<file path="config.mk">
export PLATFORM = ihp-sg13g2
export DESIGN_NAME = alu_sequencer_flat
export DESIGN_NICKNAME = d
export VERILOG_FILES = /design/src/rtl/alu_pkg.sv /design/src/rtl/alu_sequencer_if.sv /design/src/rtl/alu_cmd_fifo.sv /design/src/rtl/alu_sequencer.sv /design/src/flat_wrapper.sv
export SDC_FILE = /design/constraint.sdc
export NUM_CORES = 1
export LEC_CHECK = 0
export BUFFER_PORTS_ARGS = -buffer_cell sg13g2_buf_2
export CORE_ASPECT_RATIO = 0.5
export CORE_MARGIN = 18
export CORE_UTILIZATION = 35
export CTS_BUF_LIST = sg13g2_buf_16
export DETAILED_ROUTE_END_ITERATION = 16
export GPL_ROUTABILITY_DRIVEN = 0
export HOLD_SLACK_MARGIN = 0.15
export SLEW_MARGIN = 25
export SYNTH_ARGS = -nofsm -noshare
export SYNTH_HDL_FRONTEND = slang
export SYNTH_HIERARCHICAL = 1
export SYNTH_SLANG_ARGS = --single-unit
</file>
<file path="constraint.sdc">
create_clock -name clk -period 1.35 [get_ports clk]
set_input_delay 0.27 -clock clk [delete_from_list [all_inputs] [get_ports clk]]
set_output_delay 0.27 -clock clk [all_outputs]
set_load 0.01 [all_outputs]
</file>
<file path="src/rtl/alu_pkg.sv">
// Shared types and encodings for the ALU command sequencer and its FIFO.
package alu_pkg;

  localparam int unsigned DATA_W     = 8;
  localparam int unsigned OP_W       = 3;
  localparam int unsigned IN_SEL_W   = 3;
  localparam int unsigned OUT_SEL_W  = 7;
  localparam int unsigned FIFO_DEPTH = 2;
  localparam int unsigned CNT_W      = 2;

  typedef enum logic [1:0] {
    ALU_OFF       = 2'b00,
    ALU_READY     = 2'b01,
    ALU_RUN       = 2'b10,
    ALU_RUN_ERROR = 2'b11
  } alu_state_e;

  localparam logic [IN_SEL_W-1:0] IN_SEL_PERSIST = 3'b100;
  localparam logic [IN_SEL_W-1:0] IN_SEL_LOAD    = 3'b010;
  localparam logic [IN_SEL_W-1:0] IN_SEL_RESET   = 3'b001;

  typedef enum logic [OP_W-1:0] {
    OP_AND     = 3'd0,
    OP_OR      = 3'd1,
    OP_NOT     = 3'd2,
    OP_XOR     = 3'd3,
    OP_ADD     = 3'd4,
    OP_SUB     = 3'd5,
    OP_MUL     = 3'd6,
    OP_ILLEGAL = 3'd7
  } alu_op_e;

  typedef enum logic [1:0] {
    SEQ_IDLE  = 2'd0,
    SEQ_ISSUE = 2'd1,
    SEQ_WAIT  = 2'd2,
    SEQ_RESP  = 2'd3
  } seq_state_e;

  typedef struct packed {
    alu_op_e             op;
    logic [DATA_W-1:0]   a;
    logic [DATA_W-1:0]   b;
    logic                chain;
  } alu_cmd_t;

  // One-hot output selector for a legal opcode; bit 0 is AND.
  function automatic logic [OUT_SEL_W-1:0] op_onehot(input alu_op_e op);
    return OUT_SEL_W'(1) << op;
  endfunction

endpackage

</file>
<file path="src/rtl/alu_sequencer_if.sv">
// Command and response handshake bundle between host and sequencer.
interface alu_sequencer_if;
  import alu_pkg::*;

  logic                cmd_valid;
  logic                cmd_ready;
  logic [OP_W-1:0]     cmd_op;
  logic [DATA_W-1:0]   cmd_a;
  logic [DATA_W-1:0]   cmd_b;
  logic                cmd_chain;
  logic                rsp_valid;
  logic                rsp_ready;
  logic [DATA_W-1:0]   rsp_data;
  logic                rsp_err;

  modport master (
    output cmd_valid, cmd_op, cmd_a, cmd_b, cmd_chain, rsp_ready,
    input  cmd_ready, rsp_valid, rsp_data, rsp_err
  );

  modport slave (
    input  cmd_valid, cmd_op, cmd_a, cmd_b, cmd_chain, rsp_ready,
    output cmd_ready, rsp_valid, rsp_data, rsp_err
  );

endinterface

</file>
<file path="src/rtl/alu_cmd_fifo.sv">
// 2-deep first-word-fall-through command FIFO with a registered ready flag.
module alu_cmd_fifo
  import alu_pkg::*;
(
  input  logic             clk,
  input  logic             rst,
  input  logic             i_push,
  input  logic             i_pop,
  input  alu_cmd_t         i_data,
  output alu_cmd_t         o_head_c,
  output logic [CNT_W-1:0] o_count,
  output logic [CNT_W-1:0] o_count_nxt_c,
  output logic             o_ready
);

  alu_cmd_t         r_mem [FIFO_DEPTH];
  logic             r_wr_ptr;
  logic             r_rd_ptr;
  logic [CNT_W-1:0] r_count;
  logic             r_ready;
  logic [CNT_W-1:0] w_count_nxt;

  assign w_count_nxt = r_count + CNT_W'(i_push) - CNT_W'(i_pop);

  always_ff @(posedge clk) begin
    if (i_push) begin
      r_mem[r_wr_ptr] <= i_data;
    end
  end

  // Ready looks at the next count so a push into the last slot closes it at once.
  always_ff @(posedge clk) begin
    if (rst) begin
      r_wr_ptr <= 1'b0;
      r_rd_ptr <= 1'b0;
      r_count  <= '0;
      r_ready  <= 1'b1;
    end else begin
      if (i_push) r_wr_ptr <= ~r_wr_ptr;
      if (i_pop)  r_rd_ptr <= ~r_rd_ptr;
      r_count <= w_count_nxt;
      r_ready <= (w_count_nxt != CNT_W'(FIFO_DEPTH));
    end
  end

  assign o_head_c      = r_mem[r_rd_ptr];
  assign o_count       = r_count;
  assign o_count_nxt_c = w_count_nxt;
  assign o_ready       = r_ready;

endmodule

</file>
<file path="src/rtl/alu_sequencer.sv">
// Command-driven initiator for the 8-bit ALU: queues commands, drives ALU
// controls, captures result and error state, and returns a response.
module alu_sequencer
  import alu_pkg::*;
#(
  parameter bit ACC_CHAIN = 1'b1
) (
  input  logic                 clk,
  input  logic                 rst,
  alu_sequencer_if.slave       cmd_if,
  output logic                 o_alu_on,
  output logic [IN_SEL_W-1:0]  o_alu_in_sel,
  output logic [DATA_W-1:0]    o_alu_num1,
  output logic [DATA_W-1:0]    o_alu_num2,
  output logic [OUT_SEL_W-1:0] o_alu_out_sel,
  input  logic [DATA_W-1:0]    i_alu_result,
  input  logic [1:0]           i_alu_state,
  output logic                 o_busy
);

  seq_state_e           r_state;
  logic                 r_alu_on;
  logic                 r_busy;
  logic                 r_rsp_valid;
  logic                 r_rsp_err;
  logic [DATA_W-1:0]    r_rsp_data;
  logic [DATA_W-1:0]    r_acc;
  logic                 r_acc_vld;
  logic [IN_SEL_W-1:0]  r_in_sel;
  logic [OUT_SEL_W-1:0] r_out_sel;
  logic [DATA_W-1:0]    r_num1;
  logic [DATA_W-1:0]    r_num2;

  alu_cmd_t             w_cmd_in;
  alu_cmd_t             w_head;
  logic [CNT_W-1:0]     w_count;
  logic [CNT_W-1:0]     w_count_nxt;
  logic                 w_fifo_ready;
  logic                 w_push;
  logic                 w_pop;
  logic                 w_chain;
  logic                 w_bypass;
  logic                 w_rsp_fire;

  assign w_cmd_in = '{op:    alu_op_e'(cmd_if.cmd_op),
                      a:     cmd_if.cmd_a,
                      b:     cmd_if.cmd_b,
                      chain: cmd_if.cmd_chain};

  assign w_push     = cmd_if.cmd_valid && w_fifo_ready;
  assign w_pop      = (r_state == SEQ_IDLE) && (w_count != '0);
  assign w_chain    = ACC_CHAIN && w_head.chain;
  assign w_bypass   = (w_head.op == OP_ILLEGAL) || (w_chain && !r_acc_vld);
  assign w_rsp_fire = r_rsp_valid && cmd_if.rsp_ready;

  alu_cmd_fifo u_fifo (
    .clk           (clk),
    .rst           (rst),
    .i_push        (w_push),
    .i_pop         (w_pop),
    .i_data        (w_cmd_in),
    .o_head_c      (w_head),
    .o_count       (w_count),
    .o_count_nxt_c (w_count_nxt),
    .o_ready       (w_fifo_ready)
  );

  // Sequencer FSM; every ALU control and response output is a register.
  always_ff @(posedge clk) begin
    if (rst) begin
      r_state     <= SEQ_IDLE;
      r_alu_on    <= 1'b0;
      r_busy      <= 1'b0;
      r_rsp_valid <= 1'b0;
      r_rsp_err   <= 1'b0;
      r_rsp_data  <= '0;
      r_acc       <= '0;
      r_acc_vld   <= 1'b0;
      r_in_sel    <= IN_SEL_RESET;
      r_out_sel   <= op_onehot(OP_AND);
      r_num1      <= '0;
      r_num2      <= '0;
    end else begin
      if (w_push) r_alu_on <= 1'b1;
      r_busy <= (w_count_nxt != '0);
      case (r_state)
        SEQ_IDLE: begin
          if (w_pop) begin
            r_busy <= 1'b1;
            if (w_bypass) begin
              r_rsp_data  <= '0;
              r_rsp_err   <= 1'b1;
              r_rsp_valid <= 1'b1;
              r_state     <= SEQ_RESP;
            end else begin
              r_in_sel  <= IN_SEL_LOAD;
              r_num1    <= w_chain ? r_acc : w_head.a;
              r_num2    <= w_head.b;
              r_out_sel <= op_onehot(w_head.op);
              r_state   <= SEQ_ISSUE;
            end
          end
        end
        SEQ_ISSUE: begin
          r_busy  <= 1'b1;
          r_state <= SEQ_WAIT;
        end
        SEQ_WAIT: begin
          // ALU registers were loaded on the ISSUE edge; the result is stable now.
          r_busy      <= 1'b1;
          r_rsp_data  <= i_alu_result;
          r_rsp_err   <= (alu_state_e'(i_alu_state) == ALU_RUN_ERROR);
          r_acc       <= i_alu_result;
          r_acc_vld   <= 1'b1;
          r_rsp_valid <= 1'b1;
          r_in_sel    <= IN_SEL_RESET;
          r_out_sel   <= op_onehot(OP_AND);
          r_num1      <= '0;
          r_num2      <= '0;
          r_state     <= SEQ_RESP;
        end
        SEQ_RESP: begin
          if (w_rsp_fire) begin
            r_rsp_valid <= 1'b0;
            r_state     <= SEQ_IDLE;
          end else begin
            r_busy <= 1'b1;
          end
        end
        default: r_state <= SEQ_IDLE;
      endcase
    end
  end

  assign cmd_if.cmd_ready = w_fifo_ready;
  assign cmd_if.rsp_valid = r_rsp_valid;
  assign cmd_if.rsp_data  = r_rsp_data;
  assign cmd_if.rsp_err   = r_rsp_err;
  assign o_alu_on         = r_alu_on;
  assign o_alu_in_sel     = r_in_sel;
  assign o_alu_num1       = r_num1;
  assign o_alu_num2       = r_num2;
  assign o_alu_out_sel    = r_out_sel;
  assign o_busy           = r_busy;

endmodule

</file>
<file path="src/flat_wrapper.sv">
// flat-port wrapper written by rule: the top's interface ports become plain ports
module alu_sequencer_flat import alu_pkg::*;
#(
  parameter bit ACC_CHAIN = 1'b1
)
  (clk, rst, o_alu_on, o_alu_in_sel, o_alu_num1, o_alu_num2, o_alu_out_sel, i_alu_result, i_alu_state, o_busy, cmd_if_cmd_valid, cmd_if_cmd_op, cmd_if_cmd_a, cmd_if_cmd_b, cmd_if_cmd_chain, cmd_if_rsp_ready, cmd_if_cmd_ready, cmd_if_rsp_valid, cmd_if_rsp_data, cmd_if_rsp_err);
  alu_sequencer_if cmd_if_i ();
  input  logic clk;
  input  logic rst;
  output logic o_alu_on;
  output logic [IN_SEL_W-1:0] o_alu_in_sel;
  output logic [DATA_W-1:0] o_alu_num1;
  output logic [DATA_W-1:0] o_alu_num2;
  output logic [OUT_SEL_W-1:0] o_alu_out_sel;
  input  logic [DATA_W-1:0] i_alu_result;
  input  logic [1:0] i_alu_state;
  output logic o_busy;
  input wire logic [$bits(cmd_if_i.cmd_valid)-1:0] cmd_if_cmd_valid;
  input wire logic [$bits(cmd_if_i.cmd_op)-1:0] cmd_if_cmd_op;
  input wire logic [$bits(cmd_if_i.cmd_a)-1:0] cmd_if_cmd_a;
  input wire logic [$bits(cmd_if_i.cmd_b)-1:0] cmd_if_cmd_b;
  input wire logic [$bits(cmd_if_i.cmd_chain)-1:0] cmd_if_cmd_chain;
  input wire logic [$bits(cmd_if_i.rsp_ready)-1:0] cmd_if_rsp_ready;
  output wire logic [$bits(cmd_if_i.cmd_ready)-1:0] cmd_if_cmd_ready;
  output wire logic [$bits(cmd_if_i.rsp_valid)-1:0] cmd_if_rsp_valid;
  output wire logic [$bits(cmd_if_i.rsp_data)-1:0] cmd_if_rsp_data;
  output wire logic [$bits(cmd_if_i.rsp_err)-1:0] cmd_if_rsp_err;
  assign cmd_if_i.cmd_valid = cmd_if_cmd_valid;
  assign cmd_if_i.cmd_op = cmd_if_cmd_op;
  assign cmd_if_i.cmd_a = cmd_if_cmd_a;
  assign cmd_if_i.cmd_b = cmd_if_cmd_b;
  assign cmd_if_i.cmd_chain = cmd_if_cmd_chain;
  assign cmd_if_i.rsp_ready = cmd_if_rsp_ready;
  assign cmd_if_cmd_ready = cmd_if_i.cmd_ready;
  assign cmd_if_rsp_valid = cmd_if_i.rsp_valid;
  assign cmd_if_rsp_data = cmd_if_i.rsp_data;
  assign cmd_if_rsp_err = cmd_if_i.rsp_err;
  alu_sequencer #(.ACC_CHAIN(ACC_CHAIN)) u_core (.clk(clk), .rst(rst), .cmd_if(cmd_if_i), .o_alu_on(o_alu_on), .o_alu_in_sel(o_alu_in_sel), .o_alu_num1(o_alu_num1), .o_alu_num2(o_alu_num2), .o_alu_out_sel(o_alu_out_sel), .i_alu_result(i_alu_result), .i_alu_state(i_alu_state), .o_busy(o_busy));
endmodule
</file>
Yosys cells after proc, flatten, opt, wreduce, memory -nomap -nowiden:

Memory sizes are Yosys's and may differ from the RTL's. A register that Yosys moved wholly into a read port is not among the register bits.
Cells that the tools add are included.

* bits in registers: 54
* bits in writable memories: 40
* bits of input ports: 34
* output and inout bits: 39
* word-level logic and storage cells: 80
* memories: 1

Memory list
* u_core.u_fifo.r_mem: depth 2, bits a word 20, read ports 1, clocked after Yosys merged registers in 1, wr ports 1, RTL line alu_cmd_fifo.sv:16 `alu_cmd_t r_mem [FIFO_DEPTH];`

* add/subtract/negate cells: 2
* equal/unequal tests: 10
* shift operators: 1
* muxes and demuxes: 32
* bitwise gates (word level): 2
* reductions and logical operators: 16

Operators with widths (number)
* 2-to-1 mux 8 bit: 7
* one-hot mux 8 bit (2 select lines): 3
* 2-to-1 mux 7 bit: 2
* one-hot mux 7 bit (2 select lines): 1
* 2-to-1 mux 1 bit: 9
* one-hot mux 2 bit (4 select lines): 1
* << shifter 1 x 3 -> 7 bit (first input constant): 1
* equality test 2 bit (second input constant): 3
* 2-to-1 mux 2 bit: 3
* 2-to-1 mux 3 bit: 2
* != test 2 bit (second input constant): 3
* one-hot mux 1 bit (3 select lines): 2
* one-hot mux 3 bit (2 select lines): 1
* AND reduction 3 bit: 2
* nonzero test 2 bit: 3
* logical AND 1 bit: 4
* != test 2 x 1 -> 1 bit (second input constant): 2
* AND reduction 4 bit: 1
* equality test 3 bit (second input constant): 1
* nonzero test 3 bit: 1
* adder 2 x 1 -> 2 bit: 1
* equality test 2 x 1 -> 1 bit (second input constant): 1
* logical NOT 2 bit: 1
* NOT 1 bit: 2
* 6 further kinds: 6

Depth between registers and ports, before layout:

Gate-level depths: netlist of run 1.

* depth in word-level cells: 6
* depth in mapped cells: 9
* mapped depth without buffers: 7

By module:

The synthesis of run 1 kept the hierarchy.

By module, submodules not included
* alu_sequencer: times used 1, cells each 224, area an instance 3975.3 sq um, seq. area each 2351.5 sq um
* alu_cmd_fifo: times used 1, cells each 139, area an instance 3719.5 sq um, seq. area each 2253.5 sq um

Worst setup path before layout of run 1:

Ideal clock, no wire load.

* path type: reg-to-reg
* start point: register (tool-made name)
* end point: register u_core.r_out_sel[1] (netlist: u_core/o_alu_out_sel[1])
* setup time: 0.119 ns
* data arrival time: 1.121 ns
* required time: 1.231 ns
* slack: 0.111 ns
* stages on the path, launching flop included: 8
* path buffers: 2
* period minus slack after synthesis: 1.239 ns
* cell sequence: dfrbpq_1 buf_2 mux2_1 nand3_1 nand3_1 a21o_2 buf_8 a21o_1

RTL lines
* to (signal assigned): RTL line alu_sequencer.sv:80 `r_out_sel <= op_onehot(OP_AND);`
* to (signal assigned): RTL line alu_sequencer.sv:99 `r_out_sel <= op_onehot(w_head.op);`
* to (signal assigned): RTL line alu_sequencer.sv:117 `r_out_sel <= op_onehot(OP_AND);`
* to (decl): RTL line alu_sequencer.sv:30 `logic [OUT_SEL_W-1:0] r_out_sel;`

==> summary.md, run 1 <==
| Metric | Value |
|---|---|
| Slew @ Worst Pin | 0.259 ns |
| Core area | 21400 sq um |
| Pwr Density | 1080 nW/um^2 |
| Nets | 588 |
| WP data required | 1.45 ns |
| GRT Residual Overflow | 0 |
| Final Setup Violations | 0 |
| Synth top area cells | dfrbpq_1, mux2_1, a21o_1, nor2_1, a21oi_1 |
| Clock-pin slew on the worst setup and hold paths | 0.02 ns |
| Share of power burned in registers | 51.0% |
| Commonest non-fill, non-tap cells in the layout | tiehi, dfrbpq_1, buf_2, mux2_1, nor2_1 |
| CTS tree | built |
| Worst Setup Start Kind | register |
| Max-fanout violation count | 1 |
| WL/cell | 24.2 microns |
| Largest area contributor in the netlist | dfrbpq_1 |
| Rows | 27 |
| Worst clock skew | 0.0106 ns |
| Pin count of the biggest net entering global routing | 17 |
| Port Buffers | 71 |
| Clock Latency Late Sink | 0.22 ns |
| Count of cell types in the netlist | 32 |
| Highest Signal Layer | Metal4 |
| Clk buf depth | 2 |
| Final ANT Viol Nets | 0 |
| Crit-path max FO | 8 |
| Primary FF master, synth | dfrbpq_1 |
| Final max-slew violation count | 0 |
| Hold Path Cell Cnt | 2 |
| Residual DRC | 0 |
| Maxcap violations | 0 |
| FF-to-FF setup slack | 0.15 ns |
| Vias in the first global route | 3115 |
| Vias per cell | 5.13 |
| Metal4 wire length | 49 microns |
| Net Sw Frac | 22.7% |
| Die area | 34600 sq um |
| # hold bufs at CTS | 0 |
| Number of buffers created by CTS | 17 |
| Setup TNS | 0 ns |
| Status | finished with violations |
| Setup WS post-layout | 0.149 ns |
| Slew HR | 89.7% |
| CP Data Arrival Time | 1.30 ns |
| Syn avg cell area | 21.2 sq um |
| CTS H-tree lvls | 4 |
| Critical Path End Type | register |
| Post-DP HPWL | 10500 microns |
| Violated checks | fanout limit |
| Routed vias | 2843 |
| Reg2reg end | u_core/o_alu_num1[3] |
| Die Ht | 141 microns |
| Commonest non-fill, non-tap cell in the layout | tiehi |
| Logic pwr share | 24.1% |
| # IOs | 73 |
| Number of diodes | 0 |
| Tap cells | 0 |
| Crit path kind | reg2reg |
| Initial DRC Count | 122 |
| Drt first pass iters | 4 |
| CTS Sinks | 94 |
| Initial antenna violation count | 0 |
| RSZ-0062 raised after global routing | false |
| Final Hold Viols | 0 |
| NetSw | 2.41 mW |
| Static Leak | 787 nW |
| Root buffer cell | buf_16 |
| F_max | 833 MHz |
| VDD IR max | 5.51 mV |
| Clock power frac | 24.9% |
| First-pass GRT wire length | 20700 microns |
| Post-Syn Area | 7690 sq um |
| Initial Utilization | 36.0% |
| Hold Crit Start | rst |
| Share of post-route cells with drive strength above 1 | 19.1% |
| Hold Path Sink | u_core/r_acc_vld |
| Worst-case reg-to-reg path depth | 6 |
| Die X | 246 microns |
| Synthesized instance count | 363 |
| Tcrit/Tclk final | 88.9% |
| Wire length on Metal2 | 7390 microns |
| DP Worst Slack | 0.0592 ns |
| Tightest Hold Check Type | in2reg |
| Routed Wire Length | 13400 microns |
| Synth top area share | 59.8% |
| Synth Register Bits | 94 |
| Sequential area share after synthesis | 59.8% |
| GRT Overall Usage | 5.30% |
| Fin crit period | 1.20 ns |
| Post-layout util | 45.8% |
| Synth Warn # | 5 |
| Int Power | 8.20 mW |
| Area Growth Syn to Fin | 27.2% |
| Metal3 wire len | 5990 microns |
==> how the worst max path moves through the flow <==
stage	startpoint	to	slack [ns]
6_report	register	u_core/o_alu_num1[3]	0.15
5_1_grt	u_core/u_fifo/o_count[1]	u_core/o_busy	0.02
4_1_cts	register	u_core/cmd_if.rsp_data[7]	0.05
3_5_place_dp	register	u_core/cmd_if.rsp_data[7]	0.06
3_3_place_gp	register	u_core/cmd_if.rsp_data[5]	0.09
2_1_floorplan	register	u_core/o_alu_out_sel[1]	0.11
==> timing repair <==
item	4_1_cts	5_1_grt
setup endpoints to repair	0	18
endpoints found under the hold margin	0	0
setup buffers	0	3
gates resized for setup	0	3
==> critical path: stages, from the launching register on <==
cell and delay (ns):
dfrbpq_2 0.22, mux2_1 0.22, nand2b_2 0.07, nand3_1 0.13, a21o_2 0.20, buf_2 0.13, a21o_1 0.12
==> layer usage <==
metal	vias up	global-route usage, %
Metal5	-	0
Metal4	0	0
Metal3	21	8.55
Metal2	1229	13.2
Metal1	1593	-
==> stage by stage <==
step	cells	instance area [sq um]	total power, mW	hold WS, ns
6_report	554	9790	10.6	0.231
5_1_grt	554	9790	11.1	0.226
4_1_cts	551	9730	10.6	0.213
3_5_place_dp	532	8950	7.94	0.282
3_3_place_gp	532	8950	7.91	0.280
2_1_floorplan	455	8360	7.24	0.268
==> cell families after synthesis <==
| group | count (synthesis) | share of synthesized area [%] |
|---|---|---|
| flip-flops | 94 | 59.8 |
| other | 3 | 0.283 |
| AO/OA/AOI/OAI | 65 | 9.05 |
| XOR/XNOR | 4 | 0.755 |
| buffers and inverters | 38 | 4.90 |
| multiplexers | 62 | 14.6 |
| AND/OR/NAND/NOR | 97 | 10.5 |
==> area by class of cell <==
cell class              instances  area [sq um]
fillers                      1239         11600
flip-flops and latches         94          4610
repair buffers                 99           909
tie cells                      95           689
clock buffers                  17           771
clock inverters                 2          10.9
multi-input cells             228          2700
inverters                      19           103
==> power groups by stage <==
stage | Sequential, mW | Clock [mW] | Combinational, mW
after floorplan | 5.38 | 0 | 1.86
after global placement | 5.42 | 0 | 2.48
after detailed placement | 5.45 | 0 | 2.49
after CTS | 5.43 | 2.70 | 2.51
after global routing | 5.50 | 2.80 | 2.84
final | 5.42 | 2.64 | 2.55
==> Yosys cell counts (2+ instances only) <==
cell,number
nor2b_1,10
nor2b_2,2
nand2_1,28
xnor2_1,4
buf_1,4
nand2b_1,3
tiehi,2
buf_2,5
a22oi_1,3
buf_8,6
o21ai_1,12
dfrbpq_1,94
a21oi_1,24
or2_1,3
nor3_1,2
nor2_1,32
nor4_1,3
nand4_1,3
a221oi_1,2
nand3_1,4
a21o_1,22
inv_1,19
buf_4,4
mux2_1,62
and2_1,3
==> sequential cells by signal, indices dropped and copies added (netlist names), 7 cells and up, named ones only <==
| name | count |
|---|---|
| u_core/o_alu_out_sel | 7 |
| u_core/cmd_if.rsp_data | 8 |
| u_core/o_alu_num2 | 8 |
| u_core/r_acc | 8 |
| u_core/u_fifo/r_mem | 40 |
| u_core/o_alu_num1 | 8 |
No activity file was read; power rests on OpenSTA's default activity.
==> run 2: changes to the inputs <==
- RECOVER_POWER: default -> 25
==> run 2 against run 1 <==
Compared with the run above: the run still ends with fanout limit unresolved; clock power is essentially flat; sequential power is essentially flat; cell count unchanged; sequential share of layout area grew 0.27 points; via count is 0.46% lower; setup slack worse by 0.0040 ns; sequential cell count stayed put; die area stayed put; clock skew barely moved; global-route usage unchanged; non-clock buffer count stayed put; critical path type unchanged; largest cell class unchanged; largest power group unchanged.
==> summary.md, run 2 (synthesis gave the netlist of run 1 again) <==
| Metric | Value |
|---|---|
| GRT Overall Usage | 5.30% (unchanged) |
| CP Data Arrival Time | 1.30 ns (about the same) |
| Net Sw Frac | 22.8% (+0.054 points) |
| Number of diodes | 0 (unchanged) |
| GRT Residual Overflow | 0 (unchanged) |
| Initial Utilization | 36.0% (unchanged) |
| Pwr Density | 1090 nW/um^2 (+0.11%) |
| Setup TNS | 0 ns (unchanged) |
| Commonest non-fill, non-tap cell in the layout | tiehi |
| Setup WS post-layout | 0.145 ns (-0.00400 ns) |
| Root buffer cell | buf_16 |
| CP delay by family, top | buffers and inverters |
| Final Hold Viols | 0 (unchanged) |
| Post-DP HPWL | 10500 microns (unchanged) |
| WL/cell | 24.2 microns (-0.26%) |
| Drt first pass iters | 4 (unchanged) |
| Residual DRC | 0 (unchanged) |
| Die area | 34600 sq um (unchanged) |
| CTS tree | built |
| VDD IR max | 5.51 mV (about the same) |
| Crit-path max FO | 8 (unchanged) |
| Rows | 27 (unchanged) |
| Worst clock skew | 0.0106 ns (-0.000000700 ns) |
| Commonest non-fill, non-tap cells in the layout | tiehi, dfrbpq_1, mux2_1, buf_1, buf_2 |
| F_max | 830 MHz (-0.33%) |
| Share of power burned in registers | 51.2% (+0.2 points) |
| Critical Path End Type | register |
| WP data required | 1.45 ns (about the same) |
| Core area | 21400 sq um (unchanged) |
| Pin count of the biggest net entering global routing | 17 (unchanged) |
| Die X | 246 microns (unchanged) |
| First-pass GRT wire length | 20700 microns (unchanged) |
| Vias in the first global route | 3115 (unchanged) |
| Tot Pwr | 10.6 mW (-0.46%) |
| Tightest Hold Check Type | in2reg |
| Status | finished with violations |
| RSZ-0062 raised after global routing | false |
| Violated checks | fanout limit |
| CTS H-tree lvls | 4 (unchanged) |
| Die Ht | 141 microns (unchanged) |
| Clock-pin slew on the worst setup and hold paths | 0.03 ns (about the same) |
| Crit path kind | reg2reg |
| Slew HR | 89.7% (about the same) |
| Initial antenna violation count | 0 (unchanged) |
| Clk buf depth | 2 (unchanged) |
| Port Buffers | 71 (unchanged) |
| Buf/Inv on CP | 3 (+2) |
| Worst path max stage delay | 0.21 ns (about the same) |
| Tcrit/Tclk final | 89.2% (+0.30 points) |
| Clock Latency Late Sink | 0.22 ns (about the same) |
| Max-fanout violation count | 1 (unchanged) |
| CP max-delay cell | dfrbpq_2 |
| Static Leak | 787 nW (about the same) |
| NetSw | 2.40 mW (-0.23%) |
| Vias per cell | 5.11 (-0.46%) |
| Final max-slew violation count | 0 (unchanged) |
| Largest Register | u_core/u_fifo/r_mem |
| CP dominant cell by count | nand3_1 |
| # IOs | 73 (unchanged) |
| Fin crit period | 1.20 ns (+0.00401 ns) |
| Number of buffers created by CTS | 17 (unchanged) |
| DP Worst Slack | 0.0592 ns (unchanged) |
| Initial DRC Count | 112 (-8.2%) |
| Slew @ Worst Pin | 0.259 ns (+0.00000215 ns) |
| Int Power | 8.16 mW (-0.53%) |
| Maxcap violations | 0 (unchanged) |
| Worst path cell trace | mux2_1 > nand3_1 > buf_1 > nand3_1 > buf_4 > a21oi_2 > buf_8 > a21o_1 |
| Tap cells | 0 (unchanged) |
| Clock power frac | 25.0% (about the same) |
| Final Setup Violations | 0 (unchanged) |
| Logic pwr share | 23.7% (-0.4 points) |
| Routed Wire Length | 13400 microns (-0.26%) |
| Area Growth Syn to Fin | 26.5% |
| Routed vias | 2830 (-0.46%) |
| Nets | 588 (unchanged) |
| CTS Sinks | 94 (unchanged) |
| Max reg flops | 40 (unchanged) |
| Final ANT Viol Nets | 0 (unchanged) |
| Share of post-route cells with drive strength above 1 | 13.5% (-5.6 points) |
| Worst Setup Start Kind | register |
-- run 2: cell count changes in the layout (fill, tap and decap cells not counted) --
cell,before,now
buf_1,19,50
buf_2,75,44
-- run 2: path summary, 6_finish.rpt --
path	startpoint	endpoint	slack (ns)	depth (start not counted)
max	register	u_core/cmd_if.rsp_data[4]	0.15	8
min	rst	u_core/r_acc_vld	0.23	2
max reg2reg	register	u_core/cmd_if.rsp_data[4]	0.15	8
min reg2reg	u_core/o_alu_in_sel[0]	u_core/o_alu_in_sel[0]	0.29	2
-- run 2: repair_timing --
item | CTS | global route
gates resized for setup | 0 | 3
endpoints found under the setup margin | 0 | 18
setup buffers | 0 | 3
hold buffers | 0 | 0
-- run 2: final cells by class --
type / count / area, sq um
Clock buffer: 17 / 771
Tie cell: 95 / 689
Sequential cell: 94 / 4610
Multi-Input combinational cell: 228 / 2700
Fill cell: 1250 / 11600
Inverter: 19 / 103
Clock inverter: 2 / 10.9
Timing Repair Buffer: 99 / 853
-- run 2: power groups by stage --
stage	combinational, mW	sequential [mW]	clock [mW]
2_1_floorplan	1.86	5.38	0
3_3_place_gp	2.48	5.42	0
3_5_place_dp	2.49	5.45	0
4_1_cts	2.51	5.43	2.70
5_1_grt	2.80	5.49	2.80
6_report	2.51	5.41	2.64
-- run 2: routing by layer --
metal / wire length [microns] / track usage [%]
Metal2: 7350 / 13.2
Metal3: 5970 / 8.55
Metal4: 70 / 0
Metal5: 0 / 0
-- run 2: per-stage QoR --
stage                     utilization, %  hold WS, ns  instance area, sq um  cells
final                               45.6        0.232                  9730    554
after global routing                45.6        0.226                  9730    554
after CTS                           45.6        0.213                  9730    551
after detailed placement            41.9        0.282                  8950    532
after global placement              41.9        0.280                  8950    532
after floorplan                        -        0.268                  8360    455
